File: config.mk
export PLATFORM = ihp-sg13g2
export DESIGN_NAME = ioctl_word_loader
export DESIGN_NICKNAME = d
export VERILOG_FILES = /design/src/rtl/ioctl_word_loader.sv
export SDC_FILE = /design/constraint.sdc
export NUM_CORES = 1
export LEC_CHECK = 0
export BUFFER_PORTS_ARGS = -buffer_cell sg13g2_buf_2
export CORE_UTILIZATION = 30
export DETAILED_ROUTE_END_ITERATION = 7
export PLACE_DENSITY = 0.54
export SYNTH_ARGS = -nofsm -noshare
export SYNTH_HDL_FRONTEND = slang
export SYNTH_SLANG_ARGS = --single-unit
File: constraint.sdc
create_clock -name clk_sys -period 2.05 [get_ports clk_sys]
set_input_delay 0.3075 -clock clk_sys [delete_from_list [all_inputs] [get_ports clk_sys]]
set_output_delay 0.3075 -clock clk_sys [all_outputs]
set_load 0.02 [all_outputs]
File: src/rtl/ioctl_word_loader.sv
// Packs the data_io byte stream into little-endian words, buffers them in a FIFO and
// releases them in bursts to a word-oriented consumer, with per-target loaded flags.
module ioctl_word_loader #(
  parameter int DATA_W      = 16,
  parameter int ADDR_W      = 13,
  parameter int BUF_DEPTH   = 64,
  parameter int NUM_TARGETS = 4,
  parameter int INDEX_BASE  = 0
) (
  input  logic                   clk_sys,
  input  logic                   reset_n,
  input  logic                   ioctl_download,
  input  logic [7:0]             ioctl_index,
  input  logic                   ioctl_wr,
  input  logic [24:0]            ioctl_addr,
  input  logic [7:0]             ioctl_dout,
  output logic                   ioctl_wait,
  output logic [NUM_TARGETS-1:0] ld_target,
  output logic                   ld_wr,
  input  logic                   ld_req,
  output logic [DATA_W-1:0]      ld_din,
  output logic [ADDR_W-1:0]      ld_addr,
  output logic                   busy,
  output logic [NUM_TARGETS-1:0] loaded,
  output logic                   overflow
);

  localparam int BYTES  = DATA_W / 8;
  localparam int LANE_W = (BYTES > 1) ? $clog2(BYTES) : 1;
  localparam int PTR_W  = $clog2(BUF_DEPTH);
  localparam logic [PTR_W:0] HALF_LVL = (PTR_W+1)'(BUF_DEPTH / 2);
  localparam logic [PTR_W:0] WAIT_LVL = (PTR_W+1)'(BUF_DEPTH - 2);
  localparam logic [PTR_W:0] FULL_LVL = (PTR_W+1)'(BUF_DEPTH);

  typedef enum logic [1:0] {IDLE, FILL, FLUSH, DONE} state_t;
  state_t state, state_nx;

  logic                   dl_d, pend_start;
  logic [DATA_W-1:0]      asm_q, asm_wr, push_word;
  logic                   part_q, push_q, burst_q;
  logic [PTR_W-1:0]       wptr, rptr;
  logic [PTR_W:0]         count;
  logic [DATA_W-1:0]      mem [BUF_DEPTH];
  logic [LANE_W-1:0]      lane;
  logic                   last_lane, rise, fall, start, pop, full, do_push;
  logic                   tgt_ok, unused_addr;
  int                     tgt_i;
  logic [NUM_TARGETS-1:0] tgt_onehot;

  always_comb begin
    tgt_i  = int'(ioctl_index) - INDEX_BASE;
    tgt_ok = (tgt_i >= 0) && (tgt_i < NUM_TARGETS);
    tgt_onehot = '0;
    for (int unsigned i = 0; i < NUM_TARGETS; i++)
      tgt_onehot[i] = tgt_ok && (tgt_i == int'(i));
  end

  always_comb begin
    unused_addr = ^ioctl_addr;
    lane        = ioctl_addr[LANE_W-1:0];
    last_lane   = (int'(lane) == BYTES - 1);
    asm_wr      = asm_q;
    for (int unsigned i = 0; i < BYTES; i++)
      if (int'(lane) == int'(i)) asm_wr[i*8 +: 8] = ioctl_dout;
  end

  always_comb begin
    rise    = ioctl_download & ~dl_d;
    fall    = ~ioctl_download & dl_d;
    // a rising edge seen during FLUSH/DONE is held in pend_start until IDLE
    start   = (state == IDLE) & ioctl_download & (~dl_d | pend_start) & tgt_ok;
    full    = (count == FULL_LVL);
    do_push = push_q & ~full;
    case (state)
      FILL:    ld_wr = (count >= HALF_LVL) | (burst_q & (count != '0));
      FLUSH:   ld_wr = (count != '0);
      default: ld_wr = 1'b0;
    endcase
    pop        = ld_req & ld_wr;
    ld_din     = ld_wr ? mem[rptr] : '0;
    ioctl_wait = (state == FILL) && (count >= WAIT_LVL);
    busy       = (state != IDLE);
  end

  always_comb begin
    state_nx = state;
    case (state)
      IDLE:    if (start) state_nx = FILL;
      FILL:    if (fall) state_nx = FLUSH;
      FLUSH:   if ((count == '0) && !push_q && !part_q) state_nx = DONE;
      default: state_nx = IDLE;
    endcase
  end

  always_ff @(posedge clk_sys or negedge reset_n) begin
    if (!reset_n) state <= IDLE;
    else          state <= state_nx;
  end

  always_ff @(posedge clk_sys or negedge reset_n) begin
    if (!reset_n) begin
      dl_d       <= 1'b0;
      pend_start <= 1'b0;
      asm_q      <= '0;
      push_word  <= '0;
      part_q     <= 1'b0;
      push_q     <= 1'b0;
      burst_q    <= 1'b0;
      wptr       <= '0;
      rptr       <= '0;
      count      <= '0;
      ld_addr    <= '0;
      ld_target  <= '0;
      loaded     <= '0;
      overflow   <= 1'b0;
    end else begin
      dl_d       <= ioctl_download;
      pend_start <= (pend_start | (rise & (state == FLUSH || state == DONE)))
                    & ioctl_download & ~start;
      push_q     <= 1'b0;
      burst_q    <= (state == FILL) & ld_wr;
      if (push_q && full) overflow <= 1'b1;
      if (do_push) wptr <= wptr + 1'b1;
      if (pop) begin
        rptr    <= rptr + 1'b1;
        ld_addr <= ld_addr + 1'b1;
      end
      count <= count + (PTR_W+1)'(do_push) - (PTR_W+1)'(pop);
      case (state)
        IDLE: if (start) begin
          ld_target <= tgt_onehot;
          loaded    <= loaded & ~tgt_onehot;
          overflow  <= 1'b0;
          ld_addr   <= '0;
          wptr      <= '0;
          rptr      <= '0;
          count     <= '0;
          asm_q     <= '0;
          part_q    <= 1'b0;
        end
        FILL: if (ioctl_wr) begin
          if (last_lane) begin
            push_word <= asm_wr;
            push_q    <= 1'b1;
            asm_q     <= '0;
            part_q    <= 1'b0;
          end else begin
            asm_q  <= asm_wr;
            part_q <= 1'b1;
          end
        end
        FLUSH: if (part_q) begin
          push_word <= asm_q;
          push_q    <= 1'b1;
          asm_q     <= '0;
          part_q    <= 1'b0;
        end
        default: begin
          loaded    <= loaded | ld_target;
          ld_target <= '0;
        end
      endcase
    end
  end

  always_ff @(posedge clk_sys) begin
    if (do_push) mem[wptr] <= push_word;
  end

endmodule

# After elaboration in Yosys (flattened, before gate mapping)
# Memory sizes are Yosys's and may differ from the RTL's.
# Cells that the tools add are included.
dict set report word_totals {
  ff_bits 80
  latch_bits 0
  mem_bits_rw 1024
  mem_bits_ro 0
  inputBits 46
  wordCells 131
  memories 1
}
# memory depth word_bits rd rd_clocked_by_memory_dff wr line
set mem_list {}
lappend mem_list {mem 64 16 1 0 1 43} ;# logic [DATA_W-1:0] mem [BUF_DEPTH];
dict set report classes {
  addsub 5
  multipliers 0
  div_mod_pow 0
  magnitude_cmp 4
  n_eq_ne 13
  n_shift 0
  n_mux 45
  bitwise_logic 23
  n_reduce_logical 25
}
# op n
set ops {}
lappend ops {{$mux W16} 8}
lappend ops {{$pmux W16 S3} 1}
lappend ops {{$mux W13} 3}
lappend ops {{$mux W6} 6}
lappend ops {{$logic_not A32 Y1} 1}
lappend ops {{$pmux W16 S2} 1}
lappend ops {{$eq A8 B3 Y1 const B} 2}
lappend ops {{$mux W8} 2}
lappend ops {{$pmux W4 S2} 2}
lappend ops {{$ge A7 B6 Y1 const B} 2}
lappend ops {{$mux W7} 2}
lappend ops {{$add A13 B1 Y13 const B} 1}
lappend ops {{$add A6 B1 Y6 const B} 2}
lappend ops {{$and A1 B1 Y1} 12}
lappend ops {{$ne A2 B2 Y1 const B} 6}
lappend ops {{$mux W1} 11}
lappend ops {{$logic_and A1 B1 Y1} 9}
lappend ops {{$eq A8 B2 Y1 const B} 1}
lappend ops {{$ge A8 B1 Y1 const B} 1}
lappend ops {{$lt A8 B3 Y1 const B} 1}
lappend ops {{$mux W4} 2}
lappend ops {{$reduce_and A4 Y1} 2}
lappend ops {{$add A7 B1 Y7} 1}
lappend ops {{$eq A7 B7 Y1 const B} 1}
lappend ops {{22 further kinds} 35}

# Longest topological paths before layout
# Gate-level depths: netlist of the first run.
dict set report depth {
  depth_word 8
  depth_mapped 11
  ltp_nobuf 6
}

# Worst setup path after synthesis of the first run
# OpenSTA, ideal clock, no wires.
dict set report synth_timing {
  path_type {register -> output}
  startpoint {register rptr[2]}
  endpoint {output port ld_din[7]}
  arrival_ns 1.451
  required_ns 1.742
  setup_slack_ns 0.292
  stages_incl_launch_ff 9
  path_buffers 4
  cell_sequence {dfrbpq_1 buf_2 buf_4 buf_4 buf_2 mux4_1 mux4_1 a22oi_1 o21ai_1}
}
dict set report synth_via {
  elab_chain_cells 2
}
# element line
set synth_lines {}
lappend synth_lines {{start, declared} 41} ;# logic [PTR_W-1:0] wptr, rptr;
lappend synth_lines {{start signal, assigned} 125} ;# rptr <= rptr + 1'b1;
lappend synth_lines {{$mem_v2 Z64 W16} --}
lappend synth_lines {{$mux W16} 80} ;# ld_din = ld_wr ? mem[rptr] : '0;
lappend synth_lines {{end, declared} 21} ;# output logic [DATA_W-1:0] ld_din,
# No other way between the ends.

# Worst setup path after layout of the first run
dict set report layout_timing {
  startpoint {register rptr[2]}
  endpoint {output port ld_din[2]}
}
# The elaborated chain is that of the path after synthesis.

==> results of run 1 <==
## sequential cells by signal (all words and copies together), names as in the netlist, 6 cells and up
name	cells
wptr	6
push_word	16
ld_addr	13
mem	1024
asm_q	16
count	7
rptr	6
## final timing paths
path / end / slack [ps] / cells past startpoint
max reg2reg: mem[35][1] / 170 / 9
min in group asynchronous: part_q / 500 / 2
min: asm_q[5] / 110 / 3
max: ld_din[2] / -600 / 12
max in group asynchronous: rptr[0] / 920 / 4
min reg2reg: asm_q[10] / 270 / 1
## worst max-delay path, delay by kind of cell (launching register included)
family / cells / cell delay, ps
AO/OA/AOI/OAI: 3 / 340
AND/OR/NAND/NOR: 2 / 450
buffers and inverters: 6 / 720
multiplexers: 1 / 190
flip-flops: 1 / 200
## routing by layer
metal / share of wire / global-route usage / up-vias
Metal1: - / - / 15905
Metal2: 0.53 / 0.170 / 14271
Metal3: 0.46 / 0.122 / 244
Metal4: 0.011 / 0.000467 / 3
Metal5: 0.00080 / 0.000206 / -
## cell usage in the layout, fill, tap and decap left out, types with 22 or more instances in the layout
master | Yosys | routed
sg13g2_a21oi_1 | 52 | 37
sg13g2_a22oi_1 | 98 | 98
sg13g2_and2_1 | 33 | 31
sg13g2_buf_1 | 176 | 354
sg13g2_buf_16 | 35 | 221
sg13g2_buf_2 | 53 | 197
sg13g2_buf_4 | 55 | 62
sg13g2_buf_8 | 90 | 146
sg13g2_dfrbpq_1 | 1104 | 1097
sg13g2_inv_1 | 24 | 23
sg13g2_mux2_1 | 1057 | 1054
sg13g2_mux4_1 | 265 | 265
sg13g2_nand2_1 | 55 | 47
sg13g2_nand3_1 | 32 | 32
sg13g2_nor2_1 | 83 | 74
sg13g2_nor2_2 | 24 | 33
sg13g2_nor2b_1 | 31 | 22
sg13g2_o21ai_1 | 34 | 34
sg13g2_tiehi | 1 | 1024
## metrics by stage
stage	total power [mW]	std cells	util	cell area, um2	setup slack, ps
6_report	63.1	5051	0.365	116000	-597
5_1_grt	64.9	5051	0.365	116000	-798
4_1_cts	63.1	5020	0.362	115000	-708
3_5_place_dp	41.7	4808	0.332	105000	-343
3_3_place_gp	41.7	4807	0.332	105000	-372
2_1_floorplan	38.0	4472	-	103000	292
## area by class of cell
| type | count | area, um2 |
|---|---|---|
| clock buffer | 197 | 8940 |
| tie | 1024 | 7430 |
| antenna | 2 | 10.9 |
| timing repair buffer | 799 | 10100 |
| inverter | 26 | 147 |
| fill | 18975 | 202000 |
| multi-input combinational | 1899 | 35200 |
| sequential | 1104 | 54100 |
## power by group
part           switching, mW  internal [mW]
combinational           5.10           7.12
sequential             0.350           29.6
clock                   6.98           14.0
## repair_timing
item | in CTS | in global routing
hold buffers | 2 | 14
gates resized for setup | 78 | 80
endpoints found under the setup margin | 17 | 103
hold endpoints to repair | 4 | 21
pin swaps | 32 | 58
setup buffers | 18 | 18
## cells by family (layout without fill, tap and decap cells)
logic type,count (synthesis),in the layout,share of synthesized area
flops,1104,1104,0.565
xor+xnor,22,22,0.00334
simple gates,346,346,0.0325
buf+inv,445,1022,0.0686
mux,1340,1340,0.310
compound gates,191,191,0.0203
other cells,1,1026,0.0000759
==> metrics.md, run 1 <==
| Metric | Value |
|---|---|
| IO Port Bufs | 62 |
| Number of placed I/O pins | 87 |
| Start point of the worst hold path | ioctl_dout[5] |
| Crit-path most repeated cell | sg13g2_buf_8 |
| CTS sink cnt | 1104 |
| Root Buffer Master | sg13g2_buf_16 |
| Width of the die | 600 um |
| Max-slew violation count | 0 |
| Area growth from synthesis to layout | 21.1% |
| Final estimated routing congestion in global placement | 0.461 |
| Largest net degree at the start of global routing | 17 |
| Violation count after the first detailed-route iteration | 1388 |
| # Max-Cap Violations | 0 |
| Top cell type's share of synthesized area | 0.565 |
| Slew at the pin with the worst max-slew slack | 544 ps |
| Worst Path Max Fanout | 7 |
| CP Launch Point | rptr[2] |
| Clock transition at path regs | 30 ps |
| Unrepaired setup endpoints after global routing | true |
| Number of well-tap cells placed | 0 |
| Worst path cell trace | buf_8 -> buf_8 -> buf_8 -> buf_8 -> mux4_1 -> nor2b_2 -> a21oi_2 -> a22oi_1 -> nand4_1 -> buf_2 -> o21ai_1 -> buf_2 |
| Net count of the finished layout | 5087 |
| Total wirelength of the detailed-routed design | 203 mm |
| Worst Setup Start Kind | flop |
| Proportion of layout cells with a drive suffix above 1 | 0.147 |
| Metal4 Wirelength | 2.19 mm |
| Part of the Yosys area used for sequential elements | 0.565 |
| CP required | 1740 ps |
| Total congestion overflow | 0 |
| Most used flip-flop cell after synthesis | sg13g2_dfrbpq_1 |
| Pre-antenna DRT Iters | 4 |
| Metal2 routed wirelength after detailed routing | 108 mm |
| Standard cell core area | 318000 um2 |
| Vias per cell | 6.02 |
| Worst Skew | 32.2 ps |
| Skew-Pair Late Insertion Delay | 440 ps |
| Violated checks | fanout limit, setup timing |
| Clock Tree Buf Depth | 4 |
| Number of setup violations in the final report | 16 |
| Setup crit end kind | primary output |
| First-pass GRT wire length | 290 mm |
| Number of vias after detailed routing | 30423 |
| Run status | complete, but fails checks |
| Worst flop-to-flop path startpoint | count[2] |
| Power density relative to cell area | 545 nW/um2 |
| Total Routing Usage GR | 0.0721 |
| Post-synth design cell area | 95600 um2 |
| Maximum vdd ir drop | 12.4 mV |
| Pins over their fanout limit | 1 |
| Main area contributors after synthesis | sg13g2_dfrbpq_1 (57%), sg13g2_mux2_1 (20%), sg13g2_mux4_1 (11%) |
| Worst slew margin | 0.783 |
| Crit path largest cell delay | 340 ps |
| Worst-path cell with the longest stage delay | sg13g2_nand4_1 |
| DR DRC count | 0 |
| Number of instances in the synthesized netlist | 3449 |
| Average detailed-routed wire length per instance | 40.3 um |
| Cell accounting for the most synthesized area | sg13g2_dfrbpq_1 |
| Minimum period implied by the final worst setup slack | 2650 ps |
| Setup TNS | -5080 ps |
| Clock tree from TritonCTS | built |
| Min-Delay Path Class | primary input to flop |
| Crit path kind | flop to primary output |
| Number of H-tree branching levels | 5 |
| Most frequent cells after synthesis | sg13g2_dfrbpq_1 (1104), sg13g2_mux2_1 (1057), sg13g2_mux4_1 (265), sg13g2_buf_1 (176), sg13g2_a22oi_1 (98) |
| Number of warnings reported in the yosys synthesis log | 1 |
| Mean instance size in the synthesized netlist | 27.7 um2 |
| Number of antenna violations at the first check in global routing | 4 |
| Vias in the first global route | 33717 |
| Worst path arrival time | 2340 ps |
| Final critical-path share of the clock period | 1.29 |
| Initial standard-cell utilization of the core | 0.301 |
| Number of nets still failing antenna checks after routing | 0 |
| TritonCTS Buffers | 187 |
| Total Die Area | 360000 um2 |
| Die height | 600 um |
| Synth cell types | 41 |
| Worst Slack Setup Final | -597 ps |
| Leakage Power | 13500 nW |
| Floorplan row count | 149 |
| Fmax achieved | 0.378 GHz |
| Post-DP HPWL | 154 mm |
| Cell with the most instances after synthesis | sg13g2_dfrbpq_1 |
| Number of register bits inferred by synthesis | 1104 |
| Worst Hold Slack | 106 ps |
| Final number of hold-violating endpoints | 0 |
| Wire length on Metal3 | 93.0 mm |
(Power assumes the default switching activity.)
==> inputs of run 2 (changes only) <==
--- a/config.mk
+++ b/config.mk
@@ -5,7 +5,7 @@
 export SDC_FILE = /design/constraint.sdc
 export NUM_CORES = 1
 export LEC_CHECK = 0
-export BUFFER_PORTS_ARGS = -buffer_cell sg13g2_buf_2
+export BUFFER_PORTS_ARGS = -buffer_cell sg13g2_buf_4
 export CORE_UTILIZATION = 30
 export DETAILED_ROUTE_END_ITERATION = 7
 export PLACE_DENSITY = 0.54
==> run 2 against run 1 <==
The run still ends with fanout limit, setup timing unresolved. Combinational power hardly changed. Cell count is 0.44% lower. Clock skew is 14 ps lower. Total power is 0.28% higher. Hold slack better by 28 ps. First-iteration DRC count is 14% lower. Worst setup slack better by 160 ps. Clock power hardly changed. Via count is 0.25% lower. Die area stayed put. Core utilization is 0.11 points higher. Wire length is 0.77% lower. Critical endpoint unchanged. Largest power group unchanged.
==> metrics.md, run 2 (synthesized netlist as in run 1, its figures left out) <==
| Metric | Value |
|---|---|
| Run status | complete, but fails checks (unchanged) |
| Violated checks | fanout limit, setup timing (unchanged) |
| Setup crit end kind | primary output (unchanged) |
| Worst flop-to-flop path startpoint | count[5] (was count[2]) |
| Clock tree from TritonCTS | built (unchanged) |
| Vias per cell | 6.03 (was 6.02) |
| Part of the total power dissipated in the clock network | 0.331 (was 0.332) |
| Post-DP HPWL | 153 mm (was 154 mm) |
| Net count of the finished layout | 5065 (was 5087) |
| IO Port Bufs | 62 (unchanged) |
| Final number of hold-violating endpoints | 0 (unchanged) |
| Pins over their fanout limit | 1 (unchanged) |
| Floorplan row count | 149 (unchanged) |
| Area growth from synthesis to layout | 21.5% (was 21.1%) |
| Average detailed-routed wire length per instance | 40.1 um (was 40.3 um) |
| TritonCTS Buffers | 187 (unchanged) |
| CP Launch Point | rptr[2] (unchanged) |
| Die height | 600 um (unchanged) |
| Pre-antenna DRT Iters | 5 (was 4) |
| Number of antenna violations at the first check in global routing | 6 (was 4) |
| Vias in the first global route | 33497 (was 33717) |
| Worst slew margin | 0.752 (was 0.783) |
| Total power of the final layout | 63.3 mW (was 63.1 mW) |
| Proportion of layout cells with a drive suffix above 1 | 0.148 (was 0.147) |
| Worst Setup Start Kind | flop (unchanged) |
| Worst Skew | 18.3 ps (was 32.2 ps) |
| Worst Path Max Fanout | 4 (was 7) |
| Number of well-tap cells placed | 0 (unchanged) |
| Critical register-to-register path endpoint | mem[35][11] (was mem[35][1]) |
| Number of cell instances on the worst register-to-register path | 8 (was 9) |
| Slew at the pin with the worst max-slew slack | 623 ps (was 544 ps) |
| Largest net degree at the start of global routing | 17 (unchanged) |
| Power density relative to cell area | 545 nW/um2 (about the same) |
| Worst Slack Setup Final | -432 ps (was -597 ps) |
| Total congestion overflow | 0 (unchanged) |
| Crit path kind | flop to primary output (unchanged) |
| Maximum vdd ir drop | 12.3 mV (was 12.4 mV) |
| Worst path arrival time | 2170 ps (was 2340 ps) |
| Logic gate share of total power | 0.196 (was 0.194) |
| Min-Delay Path Class | primary input to flop (unchanged) |
| Initial standard-cell utilization of the core | 0.301 (unchanged) |
| Clock transition at path regs | 20 ps (was 30 ps) |
| Root Buffer Master | sg13g2_buf_16 (unchanged) |
| Standard cell core area | 318000 um2 (unchanged) |
| Clock Tree Buf Depth | 4 (unchanged) |
| Max-slew violation count | 0 (unchanged) |
| Final critical-path share of the clock period | 1.21 (was 1.29) |
| Worst setup slack for register-to-register paths | 80 ps (was 170 ps) |
| Number of H-tree branching levels | 5 (unchanged) |
| Total wirelength of the detailed-routed design | 202 mm (was 203 mm) |
| Number of flip-flops in the largest register | 1024 (unchanged) |
| Switching portion of total power | 0.195 (was 0.197) |
| Number of vias after detailed routing | 30348 (was 30423) |
| Internal power contribution | 50.9 mW (was 50.7 mW) |
| Total Routing Usage GR | 0.0714 (was 0.0721) |
| DR DRC count | 0 (unchanged) |
| First-pass GRT wire length | 287 mm (was 290 mm) |
| Width of the die | 600 um (unchanged) |
| Top flop regs | mem x1024, asm_q x16, push_word x16 (unchanged) |
| Violation count after the first detailed-route iteration | 1197 (was 1388) |
| Fmax achieved | 0.403 GHz (was 0.378 GHz) |
| # Max-Cap Violations | 0 (unchanged) |
| Most common cell after layout, fill and taps aside | sg13g2_dfrbpq_1 (unchanged) |
| Unrepaired setup endpoints after global routing | true (unchanged) |
| CTS sink cnt | 1104 (unchanged) |
| Number of placed I/O pins | 87 (unchanged) |
| Number of setup violations in the final report | 16 (unchanged) |
| Final estimated routing congestion in global placement | 0.461 (about the same) |
| Minimum period implied by the final worst setup slack | 2480 ps (was 2650 ps) |
| Net switching power | 12.4 mW (about the same) |
| Core Util, Final | 0.366 (was 0.365) |
| Largest reg by FF count | mem (unchanged) |
| Number of nets still failing antenna checks after routing | 0 (unchanged) |
| Sequential Power Share | 0.473 (was 0.474) |
| Commonest non-fill, non-tap cells in the layout | sg13g2_dfrbpq_1 (1098), sg13g2_mux2_1 (1054), sg13g2_tiehi (1024) (was sg13g2_dfrbpq_1 (1097), sg13g2_mux2_1 (1054), sg13g2_tiehi (1024)) |
| Leakage Power | 13400 nW (was 13500 nW) |
| Total Die Area | 360000 um2 (unchanged) |
| Crit path capture | ld_din[2] (unchanged) |
| CP required | 1740 ps (about the same) |
| Skew-Pair Late Insertion Delay | 440 ps (about the same) |
run 2: cell types whose count changed in the layout (fill, tap and decap cells not counted), moves of 2 or more:
cell / previous run / this run
sg13g2_nor2_1: 74 / 77
sg13g2_and2_2: 2 / 4
sg13g2_buf_16: 221 / 228
sg13g2_buf_2: 197 / 135
sg13g2_buf_1: 354 / 335
sg13g2_nand2_2: 15 / 23
sg13g2_buf_8: 146 / 142
sg13g2_buf_4: 62 / 122
sg13g2_nor2_2: 33 / 30
sg13g2_nand2_1: 47 / 39
sg13g2_and2_1: 31 / 29
sg13g2_dlygate4sd3_1: 16 / 12
run 2: repair_timing:
| item | 4_1_cts | 5_1_grt |
|---|---|---|
| endpoints found under the hold margin | 14 | 1 |
| setup buffers | 26 | 10 |
| pin swaps | 53 | 39 |
| resized for setup | 139 | 34 |
| setup endpoints to repair | 27 | 27 |
| hold buffers | 11 | 1 |
run 2: final cells by class:
| type | instances | area, um2 |
|---|---|---|
| fill | 19026 | 201000 |
| sequential | 1104 | 54100 |
| multi-input combinational | 1899 | 35200 |
| timing repair buffer | 777 | 10400 |
| clock buffer | 197 | 8940 |
| tie | 1024 | 7430 |
| inverter | 26 | 147 |
| antenna | 2 | 10.9 |
run 2: routing by layer:
metal | global-route usage | wire length [um]
Metal2 | 0.170 | 108000
Metal3 | 0.119 | 92500
Metal4 | 0.000444 | 1560
Metal5 | 0 | 0
run 2: how the worst min path moves through the flow:
stage                     slack (ps)  cells after the start          to      startpoint
after global placement           270                      1   asm_q[15]       asm_q[15]
after CTS                          7                      1   loaded[0]         reset_n
after detailed placement         270                      1   asm_q[12]       asm_q[12]
final                            130                      3  pend_start  ioctl_index[7]
after floorplan                  250                      1   asm_q[10]       asm_q[10]
after global routing              30                      3  pend_start  ioctl_index[7]
run 2: through the flow:
step	instances	setup slack (ps)	area [um2]	setup TNS, ps	hold slack, ps
3_5_place_dp	4790	-296	105000	-2190	265
6_report	5029	-432	116000	-5220	134
5_1_grt	5029	-680	116000	-9370	34.5
3_3_place_gp	4790	-288	105000	-2250	266
2_1_floorplan	4472	292	103000	0	255
4_1_cts	5020	-568	116000	-7540	7.10
run 2: power by group through the flow:
stage	combinational, mW	clock, mW	sequential (mW)
6_report	12.4	21.0	29.9
5_1_grt	13.1	22.0	30.0
4_1_cts	12.3	21.1	29.9
3_5_place_dp	11.5	0	30.2
3_3_place_gp	11.5	0	30.2
2_1_floorplan	8.11	0	29.9
run 2: critical path: stages (launching register included):
cell and delay, ps:
sg13g2_dfrbpq_2 220, sg13g2_buf_16 100, sg13g2_buf_16 80, sg13g2_buf_16 70, sg13g2_buf_16 70, sg13g2_mux4_1 180, sg13g2_nor2b_1 90, sg13g2_a21oi_1 40
sg13g2_a22oi_1 130, sg13g2_nand4_1 230, sg13g2_buf_4 140, sg13g2_o21ai_1 110, sg13g2_buf_4 190, sg13g2_buf_8 80
==> inputs of run 3 (changes only) <==
--- a/config.mk
+++ b/config.mk
@@ -6,9 +6,9 @@
 export NUM_CORES = 1
 export LEC_CHECK = 0
 export BUFFER_PORTS_ARGS = -buffer_cell sg13g2_buf_4
-export CORE_UTILIZATION = 30
+export CORE_UTILIZATION = 45
 export DETAILED_ROUTE_END_ITERATION = 7
-export PLACE_DENSITY = 0.54
+export PLACE_DENSITY = 0.72
 export SYNTH_ARGS = -nofsm -noshare
 export SYNTH_HDL_FRONTEND = slang
 export SYNTH_SLANG_ARGS = --single-unit
==> run 3 against run 2 <==
The run still ends with fanout limit, setup timing unresolved. Critical endpoint is now ld_din[6]. Die area shrank 32%. First-iteration DRC count grew 15%. Sequential power is essentially flat. Critical path type unchanged.
==> metrics.md, run 3 (synthesized netlist as in run 1, its figures left out) <==
| Metric | Value |
|---|---|
| Run status | complete, but fails checks (unchanged) |
| Violated checks | fanout limit, setup timing (unchanged) |
| Initial standard-cell utilization of the core | 0.454 (was 0.301) |
| Critical register-to-register path endpoint | mem[39][3] (was mem[35][11]) |
| Setup crit end kind | primary output (unchanged) |
| Final estimated routing congestion in global placement | 0.462 (was 0.461) |
| Leakage Power | 6890 nW (was 13400 nW) |
| Largest reg by FF count | mem (unchanged) |
| Start point of the worst hold path | ioctl_dout[1] (was ioctl_index[7]) |
| Commonest non-fill, non-tap cells in the layout | sg13g2_dfrbpq_1 (1102), sg13g2_mux2_1 (1053), sg13g2_tiehi (1024) (was sg13g2_dfrbpq_1 (1098), sg13g2_mux2_1 (1054), sg13g2_tiehi (1024)) |
| Final critical-path share of the clock period | 1.18 (was 1.21) |
| Power density relative to cell area | 544 nW/um2 (was 545 nW/um2) |
| Count of cells along the worst hold path | 3 (unchanged) |
| Skew-Pair Late Insertion Delay | 420 ps (was 440 ps) |
| Fmax achieved | 0.413 GHz (was 0.403 GHz) |
| Diode insertion count for antenna repair | 0 (was 2) |
| Minimum period implied by the final worst setup slack | 2420 ps (was 2480 ps) |
| Clock tree from TritonCTS | built (unchanged) |
| Worst path arrival time | 2110 ps (was 2170 ps) |
| Worst Slack Setup Final | -371 ps (was -432 ps) |
| Total Die Area | 246000 um2 (was 360000 um2) |
| Number of nets still failing antenna checks after routing | 0 (unchanged) |
| Total congestion overflow | 0 (unchanged) |
| Number of H-tree branching levels | 5 (unchanged) |
| Min-Delay Endpoint | asm_q[1] (was pend_start) |
| Vias per cell | 6.17 (was 6.03) |
| Count of fill cells added during filler insertion | 10364 (was 19026) |
| Max-slew violation count | 0 (unchanged) |
| Number of antenna violations at the first check in global routing | 0 (was 6) |
| Clock transition at path regs | 20 ps (about the same) |
| Clock Tree Buf Depth | 4 (unchanged) |
| Number of placed I/O pins | 87 (unchanged) |
| Area growth from synthesis to layout | 19.8% (was 21.5%) |
| Floorplan row count | 121 (was 149) |
| Worst Setup Start Kind | flop (unchanged) |
| DR DRC count | 0 (unchanged) |
| Number of setup violations in the final report | 16 (unchanged) |
| IO Port Bufs | 62 (unchanged) |
| Top flop regs | mem x1024, asm_q x16, push_word x16 (unchanged) |
| Post-DP HPWL | 142 mm (was 153 mm) |
| Worst flop-to-flop path startpoint | count[0] (was count[5]) |
| First-pass GRT wire length | 274 mm (was 287 mm) |
| Die height | 496 um (was 600 um) |
| Largest net degree at the start of global routing | 17 (unchanged) |
| CP required | 1740 ps (about the same) |
| Average detailed-routed wire length per instance | 37.8 um (was 40.1 um) |
| Number of vias after detailed routing | 30693 (was 30348) |
| Width of the die | 496 um (was 600 um) |
| Most common cell after layout, fill and taps aside | sg13g2_dfrbpq_1 (unchanged) |
| Pins over their fanout limit | 1 (unchanged) |
| Final number of hold-violating endpoints | 0 (unchanged) |
| Maximum vdd ir drop | 19.4 mV (was 12.3 mV) |
| Vias in the first global route | 33200 (was 33497) |
| TritonCTS Buffers | 187 (unchanged) |
| Worst setup slack for register-to-register paths | 120 ps (was 80 ps) |
| Number of flip-flops in the largest register | 1024 (unchanged) |
| Min-Delay Path Class | primary input to flop (unchanged) |
| Crit path kind | flop to primary output (unchanged) |
| Worst slew margin | 0.784 (was 0.752) |
| Root Buffer Master | sg13g2_buf_16 (unchanged) |
| Total Routing Usage GR | 0.0974 (was 0.0714) |
| Standard cell core area | 211000 um2 (was 318000 um2) |
| Proportion of layout cells with a drive suffix above 1 | 0.137 (was 0.148) |
| Pre-antenna DRT Iters | 5 (unchanged) |
| CTS sink cnt | 1104 (unchanged) |
| Number of standard cells in the final layout excluding fillers | 4973 (was 5029) |
| Number of placed instances with taps included | 4754 (was 4790) |
| Worst Path Max Fanout | 8 (was 4) |
| Number of cell instances on the worst register-to-register path | 8 (unchanged) |
| # Max-Cap Violations | 0 (unchanged) |
| Unrepaired setup endpoints after global routing | true (unchanged) |
| Violation count after the first detailed-route iteration | 1379 (was 1197) |
| Worst Skew | 25.9 ps (was 18.3 ps) |
| Post-Place Worst Slack | -160 ps (was -296 ps) |
| Slew at the pin with the worst max-slew slack | 543 ps (was 623 ps) |
| Net count of the finished layout | 5011 (was 5065) |
| Number of well-tap cells placed | 0 (unchanged) |
| Total wirelength of the detailed-routed design | 188 mm (was 202 mm) |
run 3: cell types whose count changed in the layout (fill, tap and decap cells not counted), moves of 5 or more:
cell                  delta
sg13g2_nor2b_1           +6
sg13g2_buf_2             -8
sg13g2_buf_4            +20
sg13g2_nand2_2          -10
sg13g2_buf_1             -6
sg13g2_nor2b_2           -6
sg13g2_buf_8            -39
sg13g2_nand2_1          +10
sg13g2_buf_16           -16
sg13g2_dlygate4sd3_1     -5
run 3: how the worst max path moves through the flow:
stage / slack, ps / start / to / depth (start not counted)
floorplan: 290 / rptr[2] / ld_din[7] / 8
global placement: -170 / rptr[0] / ld_din[6] / 9
detailed placement: -160 / rptr[0] / ld_din[6] / 9
CTS: -430 / rptr[2] / ld_din[6] / 10
global route: -510 / rptr[2] / ld_din[6] / 10
finish: -370 / rptr[3] / ld_din[6] / 11
run 3: per-layer routing:
layer,wire length [um],vias to the layer above,track usage
Metal5,113,-,0
Metal4,3670,12,0.000871
Metal3,84500,480,0.160
Metal2,99800,14429,0.235
Metal1,-,15772,-
run 3: per-stage QoR:
| stage | setup TNS (ps) | area, um2 | util | hold slack, ps | total power, mW |
|---|---|---|---|---|---|
| after floorplan | 0 | 103000 | - | 255 | 38.0 |
| after global placement | -340 | 105000 | 0.497 | 264 | 41.1 |
| after detailed placement | -236 | 105000 | 0.497 | 265 | 41.2 |
| after CTS | -5620 | 114000 | 0.542 | 10.5 | 62.1 |
| after global routing | -6990 | 115000 | 0.544 | 4.42 | 63.7 |
| final | -3830 | 115000 | 0.544 | 95.2 | 62.3 |
run 3: power breakdown:
group	internal, mW	switching, mW
Sequential	29.6	0.327
Combinational	6.79	4.84
Clock	14.0	6.76
Total	50.4	11.9
run 3: critical path, stage by stage (launching register included):
cell and delay [ps]:
sg13g2_dfrbpq_1 200, sg13g2_buf_4 150, sg13g2_buf_4 150, sg13g2_buf_4 130, sg13g2_buf_8 90, sg13g2_mux4_1 110, sg13g2_a22oi_1 120, sg13g2_nand2_1 90
sg13g2_a21oi_2 80, sg13g2_o21ai_1 310, sg13g2_buf_2 160, sg13g2_buf_4 100
run 3: cell type report:
class                      instances  area [um2]  area share
inverter                          26         147     0.00128
tie                             1024        7430      0.0649
clock buffer                     197        8940      0.0780
timing repair buffer             723        8830      0.0770
multi-input combinational       1899       35200       0.307
sequential                      1104       54100       0.472
run 3: timing repair:
item                       4_1_cts  5_1_grt
hold buffers                     7        0
pin swaps                       20       30
resized for setup               78       43
setup buffers                    9        8
setup endpoints to repair       17       23
hold endpoints to repair         8        0
